Note: the PDK is modified. The flow below ran on IHP SG13G2 with a modified .lib file, in which the cells' delays, pin capacitances and power were randomly rescaled. The results are therefore not those of the original IHP SG13G2. The other PDK files (.lef, .gds, wire RC) are unchanged.

File: src/rtl/keypad_if.sv
// keypad_if: keypad matrix pins plus the token stream toward the calculator.
interface keypad_if;
    logic [3:0] row;
    logic [3:0] col;
    logic [3:0] token;
    logic       token_valid;
    logic       key_down;
    modport master(input row, output col, output token, output token_valid, output key_down);
    modport slave(output row, input col, input token, input token_valid, input key_down);
endinterface

File: src/rtl/keypad_scanner.sv
// keypad_scanner: scans a 4x4 active-low keypad, debounces whole scans and emits one token per press.
module keypad_scanner #(
    parameter int COL_TICKS      = 50000,
    parameter int DEBOUNCE_SCANS = 5
) (
    input  logic     clk,
    input  logic     reset,
    keypad_if.master kp
);
    localparam int TW = $clog2(COL_TICKS);
    localparam int SW = $clog2(DEBOUNCE_SCANS + 1);
    localparam logic [1:0] NONE = 2'd0, ONE = 2'd1, MULTI = 2'd2;
    localparam logic [3:0] KEY_MAP [16] = '{
        4'h1, 4'h4, 4'h7, 4'h0,
        4'h2, 4'h5, 4'h8, 4'hF,
        4'h3, 4'h6, 4'h9, 4'hE,
        4'hA, 4'hB, 4'hC, 4'hD
    };

    typedef enum logic {IDLE, HELD} state_t;

    state_t          state, state_n;
    logic [3:0]      row_m, row_s;
    logic [TW-1:0]   tick;
    logic [1:0]      idx;
    logic [1:0]      acc_cnt, acc_cnt_n;
    logic [3:0]      acc_code, acc_code_n;
    logic [1:0]      prev_kind;
    logic [3:0]      prev_code;
    logic [SW-1:0]   stable, stable_n;
    logic [3:0]      low;
    logic [2:0]      n_low, sum;
    logic [1:0]      hit_row;
    logic            sample, scan_end, same, settled, report, release_key;

    // acc_cnt doubles as the scan-result kind: 0 = NONE, 1 = ONE, 2 = MULTI (saturated)
    always_comb begin
        low         = ~row_s;
        n_low       = 3'(low[0]) + 3'(low[1]) + 3'(low[2]) + 3'(low[3]);
        hit_row     = low[3] ? 2'd3 : low[2] ? 2'd2 : low[1] ? 2'd1 : 2'd0;
        sum         = 3'(acc_cnt) + n_low;
        acc_cnt_n   = sum > 3'd1 ? MULTI : sum[1:0];
        acc_code_n  = n_low != 3'd0 ? KEY_MAP[{idx, hit_row}] : acc_code;
        sample      = tick == TW'(COL_TICKS - 1);
        scan_end    = sample && idx == 2'd3;
        same        = acc_cnt_n == prev_kind && (acc_cnt_n != ONE || acc_code_n == prev_code);
        stable_n    = !same ? SW'(1) : stable == SW'(DEBOUNCE_SCANS) ? stable : stable + SW'(1);
        settled     = scan_end && stable_n == SW'(DEBOUNCE_SCANS);
        report      = settled && state == IDLE && acc_cnt_n == ONE;
        release_key = settled && state == HELD && acc_cnt_n == NONE;
        state_n     = report ? HELD : release_key ? IDLE : state;
    end

    always_ff @(posedge clk) begin
        if (reset) state <= IDLE;
        else       state <= state_n;
    end

    always_ff @(posedge clk) begin
        if (reset) begin
            row_m          <= 4'hF;
            row_s          <= 4'hF;
            tick           <= '0;
            idx            <= 2'd0;
            kp.col         <= 4'b1110;
            acc_cnt        <= NONE;
            acc_code       <= 4'h0;
            prev_kind      <= NONE;
            prev_code      <= 4'h0;
            stable         <= '0;
            kp.token       <= 4'h0;
            kp.token_valid <= 1'b0;
        end else begin
            row_m          <= kp.row;
            row_s          <= row_m;
            tick           <= sample ? '0 : tick + TW'(1);
            kp.token_valid <= report;
            if (report) kp.token <= acc_code_n;
            if (sample) begin
                idx      <= idx + 2'd1;
                kp.col   <= ~(4'b0001 << (idx + 2'd1));
                acc_cnt  <= scan_end ? NONE : acc_cnt_n;
                acc_code <= scan_end ? 4'h0 : acc_code_n;
            end
            if (scan_end) begin
                prev_kind <= acc_cnt_n;
                prev_code <= acc_code_n;
                stable    <= stable_n;
            end
        end
    end

    assign kp.key_down = state == HELD;
endmodule
File: src/flat_wrapper.sv
// flat-port wrapper written by rule: the top's interface ports become plain ports
module keypad_scanner_flat 
#(
    parameter int COL_TICKS      = 50000,
    parameter int DEBOUNCE_SCANS = 5
)
  (clk, reset, kp_row, kp_col, kp_token, kp_token_valid, kp_key_down);
  keypad_if kp_i ();
  input  logic clk;
  input  logic reset;
  input wire logic [$bits(kp_i.row)-1:0] kp_row;
  output wire logic [$bits(kp_i.col)-1:0] kp_col;
  output wire logic [$bits(kp_i.token)-1:0] kp_token;
  output wire logic [$bits(kp_i.token_valid)-1:0] kp_token_valid;
  output wire logic [$bits(kp_i.key_down)-1:0] kp_key_down;
  assign kp_i.row = kp_row;
  assign kp_col = kp_i.col;
  assign kp_token = kp_i.token;
  assign kp_token_valid = kp_i.token_valid;
  assign kp_key_down = kp_i.key_down;
  keypad_scanner #(.COL_TICKS(COL_TICKS), .DEBOUNCE_SCANS(DEBOUNCE_SCANS)) u_core (.clk(clk), .reset(reset), .kp(kp_i));
endmodule
File: config.mk
export PLATFORM = ihp-sg13g2
export DESIGN_NAME = keypad_scanner_flat
export DESIGN_NICKNAME = d
export VERILOG_FILES = /design/src/rtl/keypad_if.sv /design/src/rtl/keypad_scanner.sv /design/src/flat_wrapper.sv
export SDC_FILE = /design/constraint.sdc
export NUM_CORES = 1
export LEC_CHECK = 0
export ABC_AREA = 1
export BUFFER_PORTS_ARGS = -buffer_cell sg13g2_buf_4
export CAP_MARGIN = 20
export CORE_ASPECT_RATIO = 0.6
export CORE_MARGIN = 24
export CORE_UTILIZATION = 60
export DETAILED_ROUTE_END_ITERATION = 10
export LIB_FILES = /design/modified/sg13g2_stdcell_typ_1p20V_25C.lib
export PLACE_DENSITY = 0.9
export SYNTH_ARGS = -nofsm -noshare
export SYNTH_HDL_FRONTEND = slang
export SYNTH_SLANG_ARGS = --single-unit
File: constraint.sdc
create_clock -name clk -period 1.4 [get_ports clk]
set_clock_uncertainty 0.05 [all_clocks]
set_input_delay 0.21 -clock clk [delete_from_list [all_inputs] [get_ports clk]]
set_output_delay 0.21 -clock clk [all_outputs]
set_load 0.05 [all_outputs]
File: ihp-sg13g2_excerpts/config.mk
# From ihp-sg13g2/config.mk (excerpt)
# The design's config.mk overrides what is set with ?=.
export DONT_USE_CELLS += \
sg13g2_lgcp_1 \
sg13g2_sighold \
sg13g2_slgcp_1 \
sg13g2_dfrbp_2
export MIN_ROUTING_LAYER    ?= Metal2
export MAX_ROUTING_LAYER    ?= Metal5
File: ihp-sg13g2_excerpts/tech.lef
# From ihp-sg13g2/lef/sg13g2_tech.lef (excerpt)
LAYER Metal1
  TYPE ROUTING ;
  DIRECTION HORIZONTAL ;
  PITCH 0.42 ;
  WIDTH 0.16 ;
END Metal1
LAYER Metal2
  TYPE ROUTING ;
  DIRECTION VERTICAL ;
  PITCH 0.48 ;
  WIDTH 0.20 ;
END Metal2
LAYER Metal3
  TYPE ROUTING ;
  DIRECTION HORIZONTAL ;
  PITCH 0.42 ;
  WIDTH 0.20 ;
END Metal3
LAYER Metal4
  TYPE ROUTING ;
  DIRECTION VERTICAL ;
  PITCH 0.48 ;
  WIDTH 0.20 ;
END Metal4
LAYER Metal5
  TYPE ROUTING ;
  DIRECTION HORIZONTAL ;
  PITCH 0.42 ;
  WIDTH 0.20 ;
END Metal5
# From ihp-sg13g2/lef/sg13g2_stdcell.lef (excerpt)
SITE CoreSite
  CLASS CORE ;
  SIZE 0.48 BY 3.78 ;
END CoreSite
File: ihp-sg13g2_excerpts/setRC.tcl
# From ihp-sg13g2/setRC.tcl (excerpt)
# kohm/um and pF/um, for estimates until the routed wires are extracted.
set_layer_rc -layer Metal2 -resistance 2.53519E-03 -capacitance 1.69121E-04
set_layer_rc -layer Metal3 -resistance 1.54329E-03 -capacitance 1.82832E-04
set_layer_rc -layer Metal4 -resistance 6.31424E-04 -capacitance 1.66454E-04
set_layer_rc -layer Metal5 -resistance 6.84051E-04 -capacitance 8.57431E-05
set_wire_rc -signal -resistance 2.07259E-03 -capacitance 1.73072E-04
set_wire_rc -clock -resistance 2.48603E-03 -capacitance 1.44812E-04
File: ihp-sg13g2_excerpts/modified/cells.lib
/* modified .lib: these are not the original PDK's values */
/* Excerpt of the modified library that the flow read. Cells: for some kinds of gate, the type with
   the most total area after synthesis of run 1. Some cells of the worst setup path after synthesis
   of run 1 are included. Some of that path's arcs have their delay table, with only the index
   points near the path's slews and loads. The other tables are samples, cut to their first index
   points. Everything else is left out. */
/* /design/modified/sg13g2_stdcell_typ_1p20V_25C.lib (modified) */
library (sg13g2_stdcell_typ_1p20V_25C) {
  delay_model : table_lookup;
  capacitive_load_unit (1,pf);
  leakage_power_unit : "1pW";
  time_unit : "1ns";
  voltage_unit : "1V";
  input_threshold_pct_fall : 50;
  input_threshold_pct_rise : 50;
  nom_voltage : 1.2;
  output_threshold_pct_fall : 50;
  output_threshold_pct_rise : 50;
  slew_lower_threshold_pct_fall : 20;
  slew_lower_threshold_pct_rise : 20;
  slew_upper_threshold_pct_fall : 80;
  slew_upper_threshold_pct_rise : 80;
  power_lut_template (POWER_7x7ds1) {
    variable_1 : input_transition_time;
    variable_2 : total_output_net_capacitance;
  }
  lu_table_template (TIMING_DELAY_7x7ds1) {
    variable_1 : input_net_transition;
    variable_2 : total_output_net_capacitance;
  }
  power_lut_template (passive_POWER_7x1ds1) {
    variable_1 : input_transition_time;
  }
  cell (sg13g2_a21oi_1) {
    area : 9.072;
    cell_leakage_power : 322.825;
    pin (Y) {
      direction : "output";
      function : "!((A1*A2)+B1)";
      timing () {
        related_pin : "A1";
        timing_sense : negative_unate;
        timing_type : combinational;
        cell_rise (TIMING_DELAY_7x7ds1) {
          index_1 ("0.0186, 0.0966");
          index_2 ("0.001, 0.0234, 0.039");
          values ( \
            "0.0516012, 0.196573, 0.29561", \
            "0.0799126, 0.232278, 0.331781" \
          );
        }
      }
    }
    pin (A1) {
      direction : "input";
      capacitance : 0.00286322;
      rise_capacitance : 0.00283662;
      fall_capacitance : 0.00288982;
    }
    pin (A2) {
      direction : "input";
      capacitance : 0.00289702;
      rise_capacitance : 0.00294103;
      fall_capacitance : 0.002853;
    }
    pin (B1) {
      direction : "input";
      capacitance : 0.00273438;
      rise_capacitance : 0.00280136;
      fall_capacitance : 0.0026674;
    }
  }
  cell (sg13g2_and3_1) {
    area : 12.7008;
    cell_leakage_power : 315.323;
    pin (X) {
      direction : "output";
      function : "(A*B*C)";
      timing () {
        related_pin : "A";
        timing_sense : positive_unate;
        timing_type : combinational;
        cell_rise (TIMING_DELAY_7x7ds1) {
          index_1 ("0.0186, 0.0966");
          index_2 ("0.001, 0.0234, 0.039");
          values ( \
            "0.0737183, 0.135717, 0.171766", \
            "0.099794, 0.162211, 0.198497" \
          );
        }
      }
    }
    pin (A) {
      direction : "input";
      capacitance : 0.00235822;
      rise_capacitance : 0.0023516;
      fall_capacitance : 0.00236483;
    }
    pin (B) {
      direction : "input";
      capacitance : 0.0023384;
      rise_capacitance : 0.00237757;
      fall_capacitance : 0.00229923;
    }
    pin (C) {
      direction : "input";
      capacitance : 0.00234591;
      rise_capacitance : 0.00239625;
      fall_capacitance : 0.00229557;
    }
  }
  cell (sg13g2_buf_1) {
    area : 7.2576;
    cell_leakage_power : 270.277;
    pin (X) {
      direction : "output";
      function : "A";
      timing () {
        related_pin : "A";
        timing_sense : positive_unate;
        timing_type : combinational;
        cell_rise (TIMING_DELAY_7x7ds1) {
          index_1 ("0.0186, 0.0966, 0.174");
          index_2 ("0.001, 0.0234, 0.039");
          values ( \
            "0.0472159, 0.109549, 0.150946", \
            "0.0788256, 0.141767, 0.183231", \
            "0.0985986, 0.16224, 0.203626" \
          );
        }
      }
    }
    pin (A) {
      direction : "input";
      capacitance : 0.00212759;
      rise_capacitance : 0.00215517;
      fall_capacitance : 0.00210001;
    }
  }
  cell (sg13g2_dfrbpq_1) {
    area : 48.9888;
    cell_leakage_power : 1332.45;
    pin (Q) {
      direction : "output";
      function : "IQ";
      timing () {
        related_pin : "CLK";
        timing_sense : non_unate;
        timing_type : rising_edge;
        cell_rise (TIMING_DELAY_7x7ds1) {
          index_1 ("0.0186, 0.0966");
          index_2 ("0.001, 0.0234");
          values ( \
            "0.140681, 0.1994", \
            "0.174495, 0.233732" \
          );
        }
      }
    }
    pin (CLK) {
      direction : "input";
      capacitance : 0.00235423;
      rise_capacitance : 0.00252395;
      fall_capacitance : 0.00215622;
      internal_power () {
        rise_power (passive_POWER_7x1ds1) {
          index_1 ("0.0186, 0.0966, 0.174");
          values ( \
            "0.00729089, 0.00703593, 0.00705335" \
          );
        }
      }
    }
    pin (D) {
      direction : "input";
      capacitance : 0.00120668;
      rise_capacitance : 0.0011981;
      fall_capacitance : 0.00121526;
    }
    pin (RESET_B) {
      direction : "input";
      capacitance : 0.00432366;
      rise_capacitance : 0.0043321;
      fall_capacitance : 0.00431662;
    }
    ff (IQ,IQN) {
      clear : "RESET_B'";
      clocked_on : "CLK";
      next_state : "D";
    }
  }
  cell (sg13g2_inv_1) {
    area : 5.4432;
    cell_leakage_power : 105.215;
    pin (Y) {
      direction : "output";
      function : "!(A)";
    }
    pin (A) {
      direction : "input";
      capacitance : 0.00283878;
      rise_capacitance : 0.00289001;
      fall_capacitance : 0.00278755;
    }
  }
  cell (sg13g2_inv_4) {
    area : 10.8864;
    pin (Y) {
      direction : "output";
      function : "!(A)";
      timing () {
        related_pin : "A";
        timing_sense : negative_unate;
        timing_type : combinational;
        cell_fall (TIMING_DELAY_7x7ds1) {
          index_1 ("0.0186, 0.0966, 0.174");
          index_2 ("0.001, 0.0936, 0.156");
          values ( \
            "0.013337, 0.0591337, 0.0876933", \
            "0.0262238, 0.0964951, 0.127564", \
            "0.0327458, 0.124334, 0.161021" \
          );
        }
      }
    }
    pin (A) {
      direction : "input";
      capacitance : 0.0111089;
      rise_capacitance : 0.0113081;
      fall_capacitance : 0.0109096;
    }
  }
  cell (sg13g2_nand2_1) {
    area : 7.2576;
    cell_leakage_power : 168.991;
    pin (Y) {
      direction : "output";
      function : "!(A*B)";
      internal_power () {
        related_pin : "B";
        rise_power (POWER_7x7ds1) {
          index_1 ("0.0186, 0.0966");
          index_2 ("0.001, 0.0234");
          values ( \
            "0.00180306, 0.00193944", \
            "0.00166205, 0.00181361" \
          );
        }
      }
    }
    pin (A) {
      direction : "input";
      capacitance : 0.00236646;
      rise_capacitance : 0.00240066;
      fall_capacitance : 0.00233226;
    }
    pin (B) {
      direction : "input";
      capacitance : 0.00244206;
      rise_capacitance : 0.00253874;
      fall_capacitance : 0.00234536;
    }
  }
  cell (sg13g2_nand2_2) {
    area : 10.8864;
    pin (Y) {
      direction : "output";
      function : "!(A*B)";
      timing () {
        related_pin : "A";
        timing_sense : negative_unate;
        timing_type : combinational;
        cell_fall (TIMING_DELAY_7x7ds1) {
          index_1 ("0.0186, 0.0966, 0.174");
          index_2 ("0.001, 0.0468, 0.078");
          values ( \
            "0.0208192, 0.0963652, 0.146239", \
            "0.0364982, 0.127414, 0.177893", \
            "0.0453446, 0.154382, 0.207959" \
          );
        }
      }
    }
    pin (A) {
      direction : "input";
      capacitance : 0.00458513;
      rise_capacitance : 0.00466106;
      fall_capacitance : 0.0045092;
    }
    pin (B) {
      direction : "input";
      capacitance : 0.00468477;
      rise_capacitance : 0.00488089;
      fall_capacitance : 0.00448864;
    }
  }
  cell (sg13g2_nor2_1) {
    area : 7.2576;
    cell_leakage_power : 116.093;
    pin (Y) {
      direction : "output";
      function : "!(A+B)";
      internal_power () {
        related_pin : "B";
        rise_power (POWER_7x7ds1) {
          index_1 ("0.0186, 0.0966, 0.174");
          index_2 ("0.001, 0.0234");
          values ( \
            "0.00212556, 0.00252312", \
            "0.00204618, 0.0022821", \
            "0.00219281, 0.00226105" \
          );
        }
      }
    }
    pin (A) {
      direction : "input";
      capacitance : 0.00307109;
      rise_capacitance : 0.0030423;
      fall_capacitance : 0.00309987;
    }
    pin (B) {
      direction : "input";
      capacitance : 0.00294825;
      rise_capacitance : 0.0030227;
      fall_capacitance : 0.00287379;
    }
  }
  cell (sg13g2_nor2b_2) {
    area : 12.7008;
    pin (Y) {
      direction : "output";
      function : "!(A+!B_N)";
      timing () {
        related_pin : "A";
        timing_sense : negative_unate;
        timing_type : combinational;
        cell_rise (TIMING_DELAY_7x7ds1) {
          index_1 ("0.0186, 0.0966");
          index_2 ("0.001, 0.0468");
          values ( \
            "0.0227342, 0.123519", \
            "0.0379659, 0.14966" \
          );
        }
      }
      timing () {
        related_pin : "B_N";
        timing_sense : positive_unate;
        timing_type : combinational;
        cell_rise (TIMING_DELAY_7x7ds1) {
          index_1 ("0.0186, 0.0966");
          index_2 ("0.001, 0.0468");
          values ( \
            "0.0581324, 0.158347", \
            "0.0862722, 0.186574" \
          );
        }
      }
    }
    pin (A) {
      direction : "input";
      capacitance : 0.00572837;
      rise_capacitance : 0.00588626;
      fall_capacitance : 0.00557048;
    }
    pin (B_N) {
      direction : "input";
      capacitance : 0.00270727;
      rise_capacitance : 0.00275227;
      fall_capacitance : 0.00266228;
    }
  }
  cell (sg13g2_o21ai_1) {
    area : 9.072;
    cell_leakage_power : 316.6;
    pin (Y) {
      direction : "output";
      function : "!((A1+A2)*B1)";
      timing () {
        related_pin : "A1";
        timing_sense : negative_unate;
        timing_type : combinational;
        cell_rise (TIMING_DELAY_7x7ds1) {
          index_1 ("0.0186, 0.0966, 0.174");
          index_2 ("0.001, 0.0234, 0.039");
          values ( \
            "0.0487943, 0.163248, 0.241618", \
            "0.0696043, 0.186903, 0.265481", \
            "0.0831353, 0.207148, 0.286013" \
          );
        }
      }
    }
    pin (A1) {
      direction : "input";
      capacitance : 0.00269724;
      rise_capacitance : 0.00277134;
      fall_capacitance : 0.00262314;
    }
    pin (A2) {
      direction : "input";
      capacitance : 0.00267248;
      rise_capacitance : 0.00282203;
      fall_capacitance : 0.00252293;
    }
    pin (B1) {
      direction : "input";
      capacitance : 0.0025677;
      rise_capacitance : 0.0026397;
      fall_capacitance : 0.00249571;
    }
  }
  cell (sg13g2_tiehi) {
    area : 7.2576;
    cell_leakage_power : 167.23;
    pin (L_HI) {
      direction : "output";
      function : "1";
    }
  }
  cell (sg13g2_xnor2_1) {
    area : 14.5152;
    cell_leakage_power : 303.837;
    pin (Y) {
      direction : "output";
      function : "!(A^B)";
      timing () {
        related_pin : "A";
        timing_sense : non_unate;
        timing_type : combinational;
        cell_rise (TIMING_DELAY_7x7ds1) {
          index_1 ("0.0186, 0.0966");
          index_2 ("0.001, 0.0234, 0.039");
          values ( \
            "0.0527642, 0.180823, 0.268057", \
            "0.0794797, 0.212026, 0.299613" \
          );
        }
      }
    }
    pin (A) {
      direction : "input";
      capacitance : 0.00477852;
      rise_capacitance : 0.00480673;
      fall_capacitance : 0.00475031;
    }
    pin (B) {
      direction : "input";
      capacitance : 0.00432506;
      rise_capacitance : 0.00434317;
      fall_capacitance : 0.00430696;
    }
  }
}
Results with the modified .lib:
; Cells and area after synthesis of run 1, for the excerpt's cell types
[synth_cells_by_type]
columns = cell_type, count, total_area_um2
row1 = dfrbpq_1, 51, 2498.4
row2 = nand2_1, 56, 406.4
row3 = nor2_1, 39, 283.0
row4 = o21ai_1, 27, 244.9
row5 = inv_1, 44, 239.5
row6 = nand2_2, 17, 185.1
row7 = nor2b_2, 9, 114.3
row8 = a21oi_1, 7, 63.5
row9 = buf_1, 4, 29.0
row10 = inv_4, 2, 21.8
row11 = xnor2_1, 1, 14.5
row12 = and3_1, 1, 12.7
row13 = tiehi, 1, 7.3
row14 = types not in the excerpt (13), 75, 734.8
row15 = total, 334, 4855.3

; Cell delays on the worst setup path before layout of run 1
; OpenSTA, ideal clock, no wires.
[synth_launch]
path_type = flip-flop to flip-flop
launch_clk_at_ns = 0.0000
[synth_path_arcs]
columns = cell_type, arc, edge_in_out, in_slew_ns, load_cap_pF, arc_delay_ns, t_out_ns
row1 = dfrbpq_1, CLK->Q, rise->rise, 0.0000, 0.0210, 0.1850, 0.1850
row2 = nand2_2, B->Y, rise->fall, 0.0847, 0.0108, 0.0580, 0.2431
row3 = nor2_2, A->Y, fall->rise, 0.0413, 0.0262, 0.0913, 0.3344
row4 = inv_4, A->Y, rise->fall, 0.0934, 0.0139, 0.0354, 0.3698
row5 = nand2_2, A->Y, fall->rise, 0.0240, 0.0030, 0.0186, 0.3883
row6 = nor2_1, B->Y, rise->fall, 0.0192, 0.0045, 0.0224, 0.4107
row7 = nand2_2, A->Y, fall->rise, 0.0190, 0.0048, 0.0195, 0.4302
row8 = nand3_1, A->Y, rise->fall, 0.0222, 0.0024, 0.0400, 0.4702
row9 = nand2_1, B->Y, fall->rise, 0.0344, 0.0023, 0.0267, 0.4970
row10 = nor2b_1, B_N->Y, rise->rise, 0.0196, 0.0024, 0.0596, 0.5565
row11 = nand2_1, A->Y, rise->fall, 0.0324, 0.0045, 0.0371, 0.5936
row12 = nand2_2, A->Y, fall->rise, 0.0303, 0.0048, 0.0218, 0.6154
row13 = nand3_1, A->Y, rise->fall, 0.0188, 0.0113, 0.0802, 0.6956
row14 = nor2b_2, A->Y, fall->rise, 0.0892, 0.0142, 0.0685, 0.7641
row15 = nand2_2, A->Y, rise->fall, 0.0641, 0.0093, 0.0453, 0.8094
row16 = nand2_1, A->Y, fall->rise, 0.0382, 0.0028, 0.0251, 0.8345
row17 = nor2b_2, B_N->Y, rise->rise, 0.0210, 0.0012, 0.0594, 0.8939
[synth_capture]
t_arrival_ns = 0.8939
t_required_ns = 1.2458
path_slack_ns = 0.3519

Results with the modified .lib:
==> reports/summary.txt, run 1 <==
status = finished clean
commonest non-fill, non-tap cell in the layout = nand2_1
Die Y = 117.7 um
Tcrit/Tclk final = 92.56%
Iter 0 DRT Violations = 101
Synth Register Bits = 51
flop2flop setup slack = 0.10 ns
# resized after CTS = 0
# DRC = 0
tap cell count = 0
worst skew pair latency = 0.22 ns
RSZ-0062 raised after global routing = no
Final Hold Viols = 0
WHS Endpoint = u_core.row_m[1]$_SDFF_PP1_
leakage power = 0.3610 uW
Tmin final = 1.296 ns
GP Congestion = 0.4620
Clk Tree Root Cell = buf_4
largest net degree at the start of global routing = 9
vias in the first global route = 2247
DR vias = 2204
Unique masters post-synth = 26
FMAX = 771.7 MHz
Tot Pwr = 1912 uW
DRT Pass-1 Iters = 5
WS Path Type = register to register
PD cells = 339.4 nW/um^2
family with the most delay on the worst path = simple AND/OR/NAND/NOR gates
starting density of the core = 65.32%
Area Growth Syn to Fin = 15.99%
DPL Wire Length = 6189 um
HP Class = primary input to register
# rows = 17
Worst Reg-to-Reg Cells = 14
Clock H-tree levels = 3
fin cells = 417
share of layout cells above drive strength 1 = 16.31%
hold path depth = 2
Routed Antenna Nets = 0
Boundary Pins = 16
CP Launch Type = register
Post-CTS Setup Inserts = 0
Min-Delay Startpoint = kp_row[1]
drt total wl = 7820 um
Worst Path Buf+Inv = 0
Die ar. = 19320 sq um
Synthesis Warnings = 1
worst path cell trace = nand2_2 > nor2_2 > nand2b_1 > nand2_1 > nand2_1 > nand2_1 > nor2b_1 > nand2_1 > nand2_2 > nand3_1 > nor2b_1 > nand3_1 > nand2_1 > nor2b_1
Post-CTS Hold Buffers = 0
sequential share of the synthesized area = 51.46%
setup TNS = 0 ns
CTS tree = built
final slew viol count = 0
Reg-to-Reg Start = u_core.row_s[3]$_SDFF_PP1_
CP Max Fanout = 7
slowest stage delay, CP = 0.23 ns
count of input and output buffers = 15
Antenna Cells = 0
CTS sink count = 51
Max Cap Viol = 0
die width = 164.1 um
synthesized area per cell = 14.54 sq um
Final Util = 75.76%
worst-margin pin slew = 0.2023 ns
reg2reg end = u_core.kp.key_down$_SDFFE_PP0P_
average wire per standard cell = 18.75 um
CP required = 1.47 ns
most frequent cells in the layout = nand2_1, dfrbpq_1, tiehi, inv_1, nor2_1
VDD IR-drop max = 0.003905 V
initial antenna violation count = 0
WHS = 0.06954 ns
clock buffer count from CTS = 9
GRT Resource Usage Total = 5.848%
Cells after DPL = 403
post-synth design cell area = 4855 sq um
Slew HR = 91.93%
Worst path slowest cell = dfrbpq_1
Worst setup EP type = register
nets@finish = 420
max-fanout violation count = 0
wire length of the first global-routing pass = 12900 um
global route total overflow = 0
Worst Path Arrival = 1.36 ns
final setup fails = 0
post-synthesis cell count = 334
Reg clk slew, reported paths = 0.04 ns
via-per-instance ratio = 5.285
Max Root-Sink Buffers = 2
core area = 7434 sq um
most frequent CP cell = nand2_1
[logic make-up after synthesis]
| kind of cell | count (synthesis) | synth area share (%) |
|---|---|---|
| flops | 51 | 51.46 |
| simple gates | 193 | 34.75 |
| compound gates | 35 | 6.576 |
| other cells | 1 | 0.1495 |
| buf+inv | 53 | 6.764 |
| xor+xnor | 1 | 0.2990 |
[stage by stage]
stage | setup slack (ns) | instance area (sq um)
floorplan | 0.3519 | 5218
global placement | 0.1854 | 5449
detailed placement | 0.1074 | 5449
CTS | 0.09241 | 5625
global route | 0.001873 | 5632
finish | 0.1041 | 5632
[area by class of cell]
class                           instances  area (sq um)
Fill cell                             337          1802
Multi-Input combinational cell        229          2029
Inverter                               48         275.8
Tie cell                               51         370.1
Timing Repair Buffer                   24         283.0
Sequential cell                        51          2498
Clock buffer                           14         176.0
[where the power goes]
group	switching (uW)	total (uW)	internal, uW
logic	86.7	124	37.4
registers	6.37	1290	1290
clock network	287	495	207
[cell usage after synthesis]
cell      count  share of area (%)
nor2b_2       9                2.4
a22oi_1       1               0.22
and3_1        1               0.26
buf_8         1               0.49
inv_4         2               0.45
o21ai_1      27                5.0
nor4_2        1               0.45
nor3_1       13                2.4
inv_1        44                4.9
nor2_2        4               0.90
xnor2_1       1               0.30
nor4_1        1               0.22
and2_1        1               0.19
inv_2         2               0.30
nand2b_1     14                2.6
a21oi_1       7                1.3
nand2_1      56                8.4
nor3_2        2               0.67
nor2b_1       6                1.1
nor2_1       39                5.8
buf_1         4               0.60
nand3_1      26                4.9
nand2_2      17                3.8
dfrbpq_1     51                 51
nand4_1       3               0.67
tiehi         1               0.15
[routing by layer]
layer   wire, um  up-vias  GRT usage, %
Metal4       199        2             0
Metal1         -     1208             -
Metal5         2        -             0
Metal2      3690      929         12.87
Metal3      3927       65         10.70
[worst max path at each step]
stage                                     from  slack [ns]                              end  cells after the start
floorplan           u_core.row_s[2]$_SDFF_PP1_        0.35  u_core.kp.token[0]$_SDFFE_PP0P_                     16
global placement    u_core.idx[0]$_SDFFE_PP0P_        0.19  u_core.kp.token[2]$_SDFFE_PP0P_                     14
detailed placement  u_core.idx[0]$_SDFFE_PP0P_        0.11  u_core.kp.token[2]$_SDFFE_PP0P_                     14
CTS                 u_core.idx[0]$_SDFFE_PP0P_        0.09  u_core.kp.token[2]$_SDFFE_PP0P_                     14
global route        u_core.row_s[3]$_SDFF_PP1_       0.002  u_core.kp.key_down$_SDFFE_PP0P_                     14
finish              u_core.row_s[3]$_SDFF_PP1_        0.10  u_core.kp.key_down$_SDFFE_PP0P_                     14
[state kept, by name, summed over array words and instances, names as in the netlist, 2 cells and up]
register / count
u_core.acc_cnt: 2
u_core.kp.col: 4
u_core.prev_code: 4
u_core.kp.token: 4
u_core.prev_kind: 2
u_core.row_m: 4
u_core.row_s: 4
u_core.stable: 3
u_core.tick: 16
u_core.acc_code: 4
u_core.idx: 2
Power figures use the tool's default switching activity.
==> run 2, diff against run 1 <==
- CORE_MARGIN: 24 -> 30
- SETUP_SLACK_MARGIN: unset -> 0.5
Results with the modified .lib:
==> run 2 against run 1 <==
Compared with the run above:
- the run now ends with setup timing unresolved
- combinational power up 51%
- sequential power about the same
- final cell count up 19%
- sequential share of layout area shrank 6.8 points
- clock power increased by 12%
- via count up 45%
- fmax down 11%
- worst setup slack worse by 0.15 ns
- non-clock buffer count grew 79
- critical path type unchanged
- largest power group unchanged
==> reports/summary.txt, run 2 (synthesized netlist as in run 1, its figures left out) <==
vias in the first global route = 2819 (+25%)
# rows = 18 (+1)
GRT Resource Usage Total = 6.713% (+0.86 points)
CP Max Fanout = 5 (-2)
Max Cap Viol = 0 (unchanged)
CP required = 1.47 ns (about the same)
starting density of the core = 61.69% (-3.6 points)
Slew HR = 93.19% (+1.3 points)
setup TNS = -0.06908 ns (-0.06908 ns)
CTS tree = built
nets@finish = 499 (+19%)
Routed Antenna Nets = 0 (unchanged)
Clk Tree Root Cell = buf_4
via-per-instance ratio = 6.414 (+21%)
GP Congestion = 0.4873 (+5.5%)
worst-margin pin slew = 0.1707 ns (-0.03159 ns)
Reg clk slew, reported paths = 0.04 ns (about the same)
WS Path Type = register to register
share of layout cells above drive strength 1 = 31.33% (+15 points)
hold path depth = 2 (unchanged)
CP Launch Type = register
final slew viol count = 0 (unchanged)
Tmin final = 1.450 ns (+0.1538 ns)
tap cell count = 0 (unchanged)
DRT Pass-1 Iters = 4 (-1)
Tcrit/Tclk final = 103.5% (+11 points)
die width = 176.1 um (+7.3%)
Final Hold Viols = 0 (unchanged)
drt total wl = 14300 um (+83%)
Clock H-tree levels = 3 (unchanged)
Boundary Pins = 16 (unchanged)
Die Y = 129.7 um (+10%)
Post-CTS Hold Buffers = 0 (unchanged)
FMAX = 689.8 MHz (-11%)
Worst Reg-to-Reg Cells = 18 (+4)
status = complete, but fails checks
leakage power = 0.3432 uW (-4.9%)
PD cells = 304.1 nW/um^2 (-10%)
RSZ-0062 raised after global routing = yes
most frequent CP cell = nand2_2
Cells after DPL = 403 (unchanged)
fin cells = 498 (+19%)
pre-CTS WS = 0.1475 ns (+0.04013 ns)
commonest non-fill, non-tap cell in the layout = buf_1
largest net degree at the start of global routing = 9 (unchanged)
max reg flops = 16 (unchanged)
count of input and output buffers = 15 (unchanged)
initial antenna violation count = 0 (unchanged)
VDD IR-drop max = 0.003579 V (-8.4%)
CTS sink count = 51 (unchanged)
DR vias = 3194 (+45%)
worst path cell trace = inv_1 > nand2_2 > nand2_2 > nand2_2 > nand2_2 > nor2b_1 > nor2b_1 > nor2_2 > nand3_1 > nor2b_1 > nand2_1 > nand2_2 > nand3_1 > buf_2 > nor2b_2 > nand3_1 > nand2_1 > nor2b_1
clock buffer count from CTS = 9 (unchanged)
Die ar. = 22840 sq um (+18%)
average wire per standard cell = 28.72 um (+53%)
Reg with most FFs = u_core.tick
max-fanout violation count = 0 (unchanged)
Setup WS post-layout = -0.04964 ns (-0.1538 ns)
most frequent cells in the layout = buf_1, tiehi, dfrbpq_1, nand2_1
FILL cells = 221 (-34%)
Worst Path Arrival = 1.52 ns (+0.16 ns)
global route total overflow = 0 (unchanged)
Worst path slowest cell = dfrbpq_1
HP Class = primary input to register
Area Growth Syn to Fin = 37.67%
Max Root-Sink Buffers = 2 (unchanged)
Antenna Cells = 0 (unchanged)
slowest stage delay, CP = 0.18 ns (-0.05 ns)
# DRC = 0 (unchanged)
failing checks = setup timing
final setup fails = 3 (+3)
Worst setup EP type = register
wire length of the first global-routing pass = 17710 um (+37%)
core area = 7871 sq um (+5.9%)
Iter 0 DRT Violations = 319 (+220%)
DPL Wire Length = 6143 um (-0.75%)
worst skew pair latency = 0.24 ns (+0.02 ns)
[run 2: metal layers]
metal,GRT usage (%),vias to the layer above,routed length [um]
Metal2,15.61,1436,6020
Metal4,1.066,36,2459
Metal5,0,-,185
Metal1,-,1367,-
Metal3,10.77,355,5636
[run 2: report_power, final]
part	switching, uW	internal [uW]
sequential	6.20	1290
clock	333	218
combinational	129	57.9
total	469	1560
[run 2: per-stage QoR]
step | instance area [sq um] | hold slack, ns | power (uW) | util [%]
after detailed placement | 5463 | 0.1683 | 1428 | 69.41
after CTS | 6329 | 0.06260 | 1953 | 80.41
after global routing | 6684 | 0.03937 | 2101 | 84.92
final | 6684 | 0.06179 | 2032 | 84.92
after floorplan | 5235 | 0.1632 | 1395 | -
after global placement | 5463 | 0.1664 | 1424 | 69.41
[run 2: final cells by class]
type | instances | area (sq um) | area share [%]
Sequential cell | 51 | 2513 | 37.59
Multi-Input combinational cell | 229 | 2234 | 33.41
Timing Repair Buffer | 103 | 1076 | 16.10
Tie cell | 51 | 370.1 | 5.537
Inverter | 48 | 301.2 | 4.506
Clock buffer | 16 | 190.5 | 2.850
[run 2: worst max-delay path: cells and delay by family (launching register included)]
family                 cells  cell delay (ns)
and+or+nand+nor           16             0.97
DFF                        1             0.18
buffers and inverters      2             0.14
[run 2: worst paths after layout]
path | startpoint | to | slack [ns]
worst min register to register | u_core.row_m[2]$_SDFF_PP1_ | u_core.row_s[2]$_SDFF_PP1_ | 0.18
worst min-delay path | kp_row[2] | u_core.row_m[2]$_SDFF_PP1_ | 0.06
worst max-delay path | u_core.row_s[0]$_SDFF_PP1_ | u_core.kp.key_down$_SDFFE_PP0P_ | -0.05
worst max register to register | u_core.row_s[0]$_SDFF_PP1_ | u_core.kp.key_down$_SDFFE_PP0P_ | -0.05
[run 2: what timing repair did]
item / CTS / global route
endpoints found under the setup margin: 42 / 43
setup buffers: 61 / 18
gates resized for setup: 46 / 47
pin swaps: 23 / 22
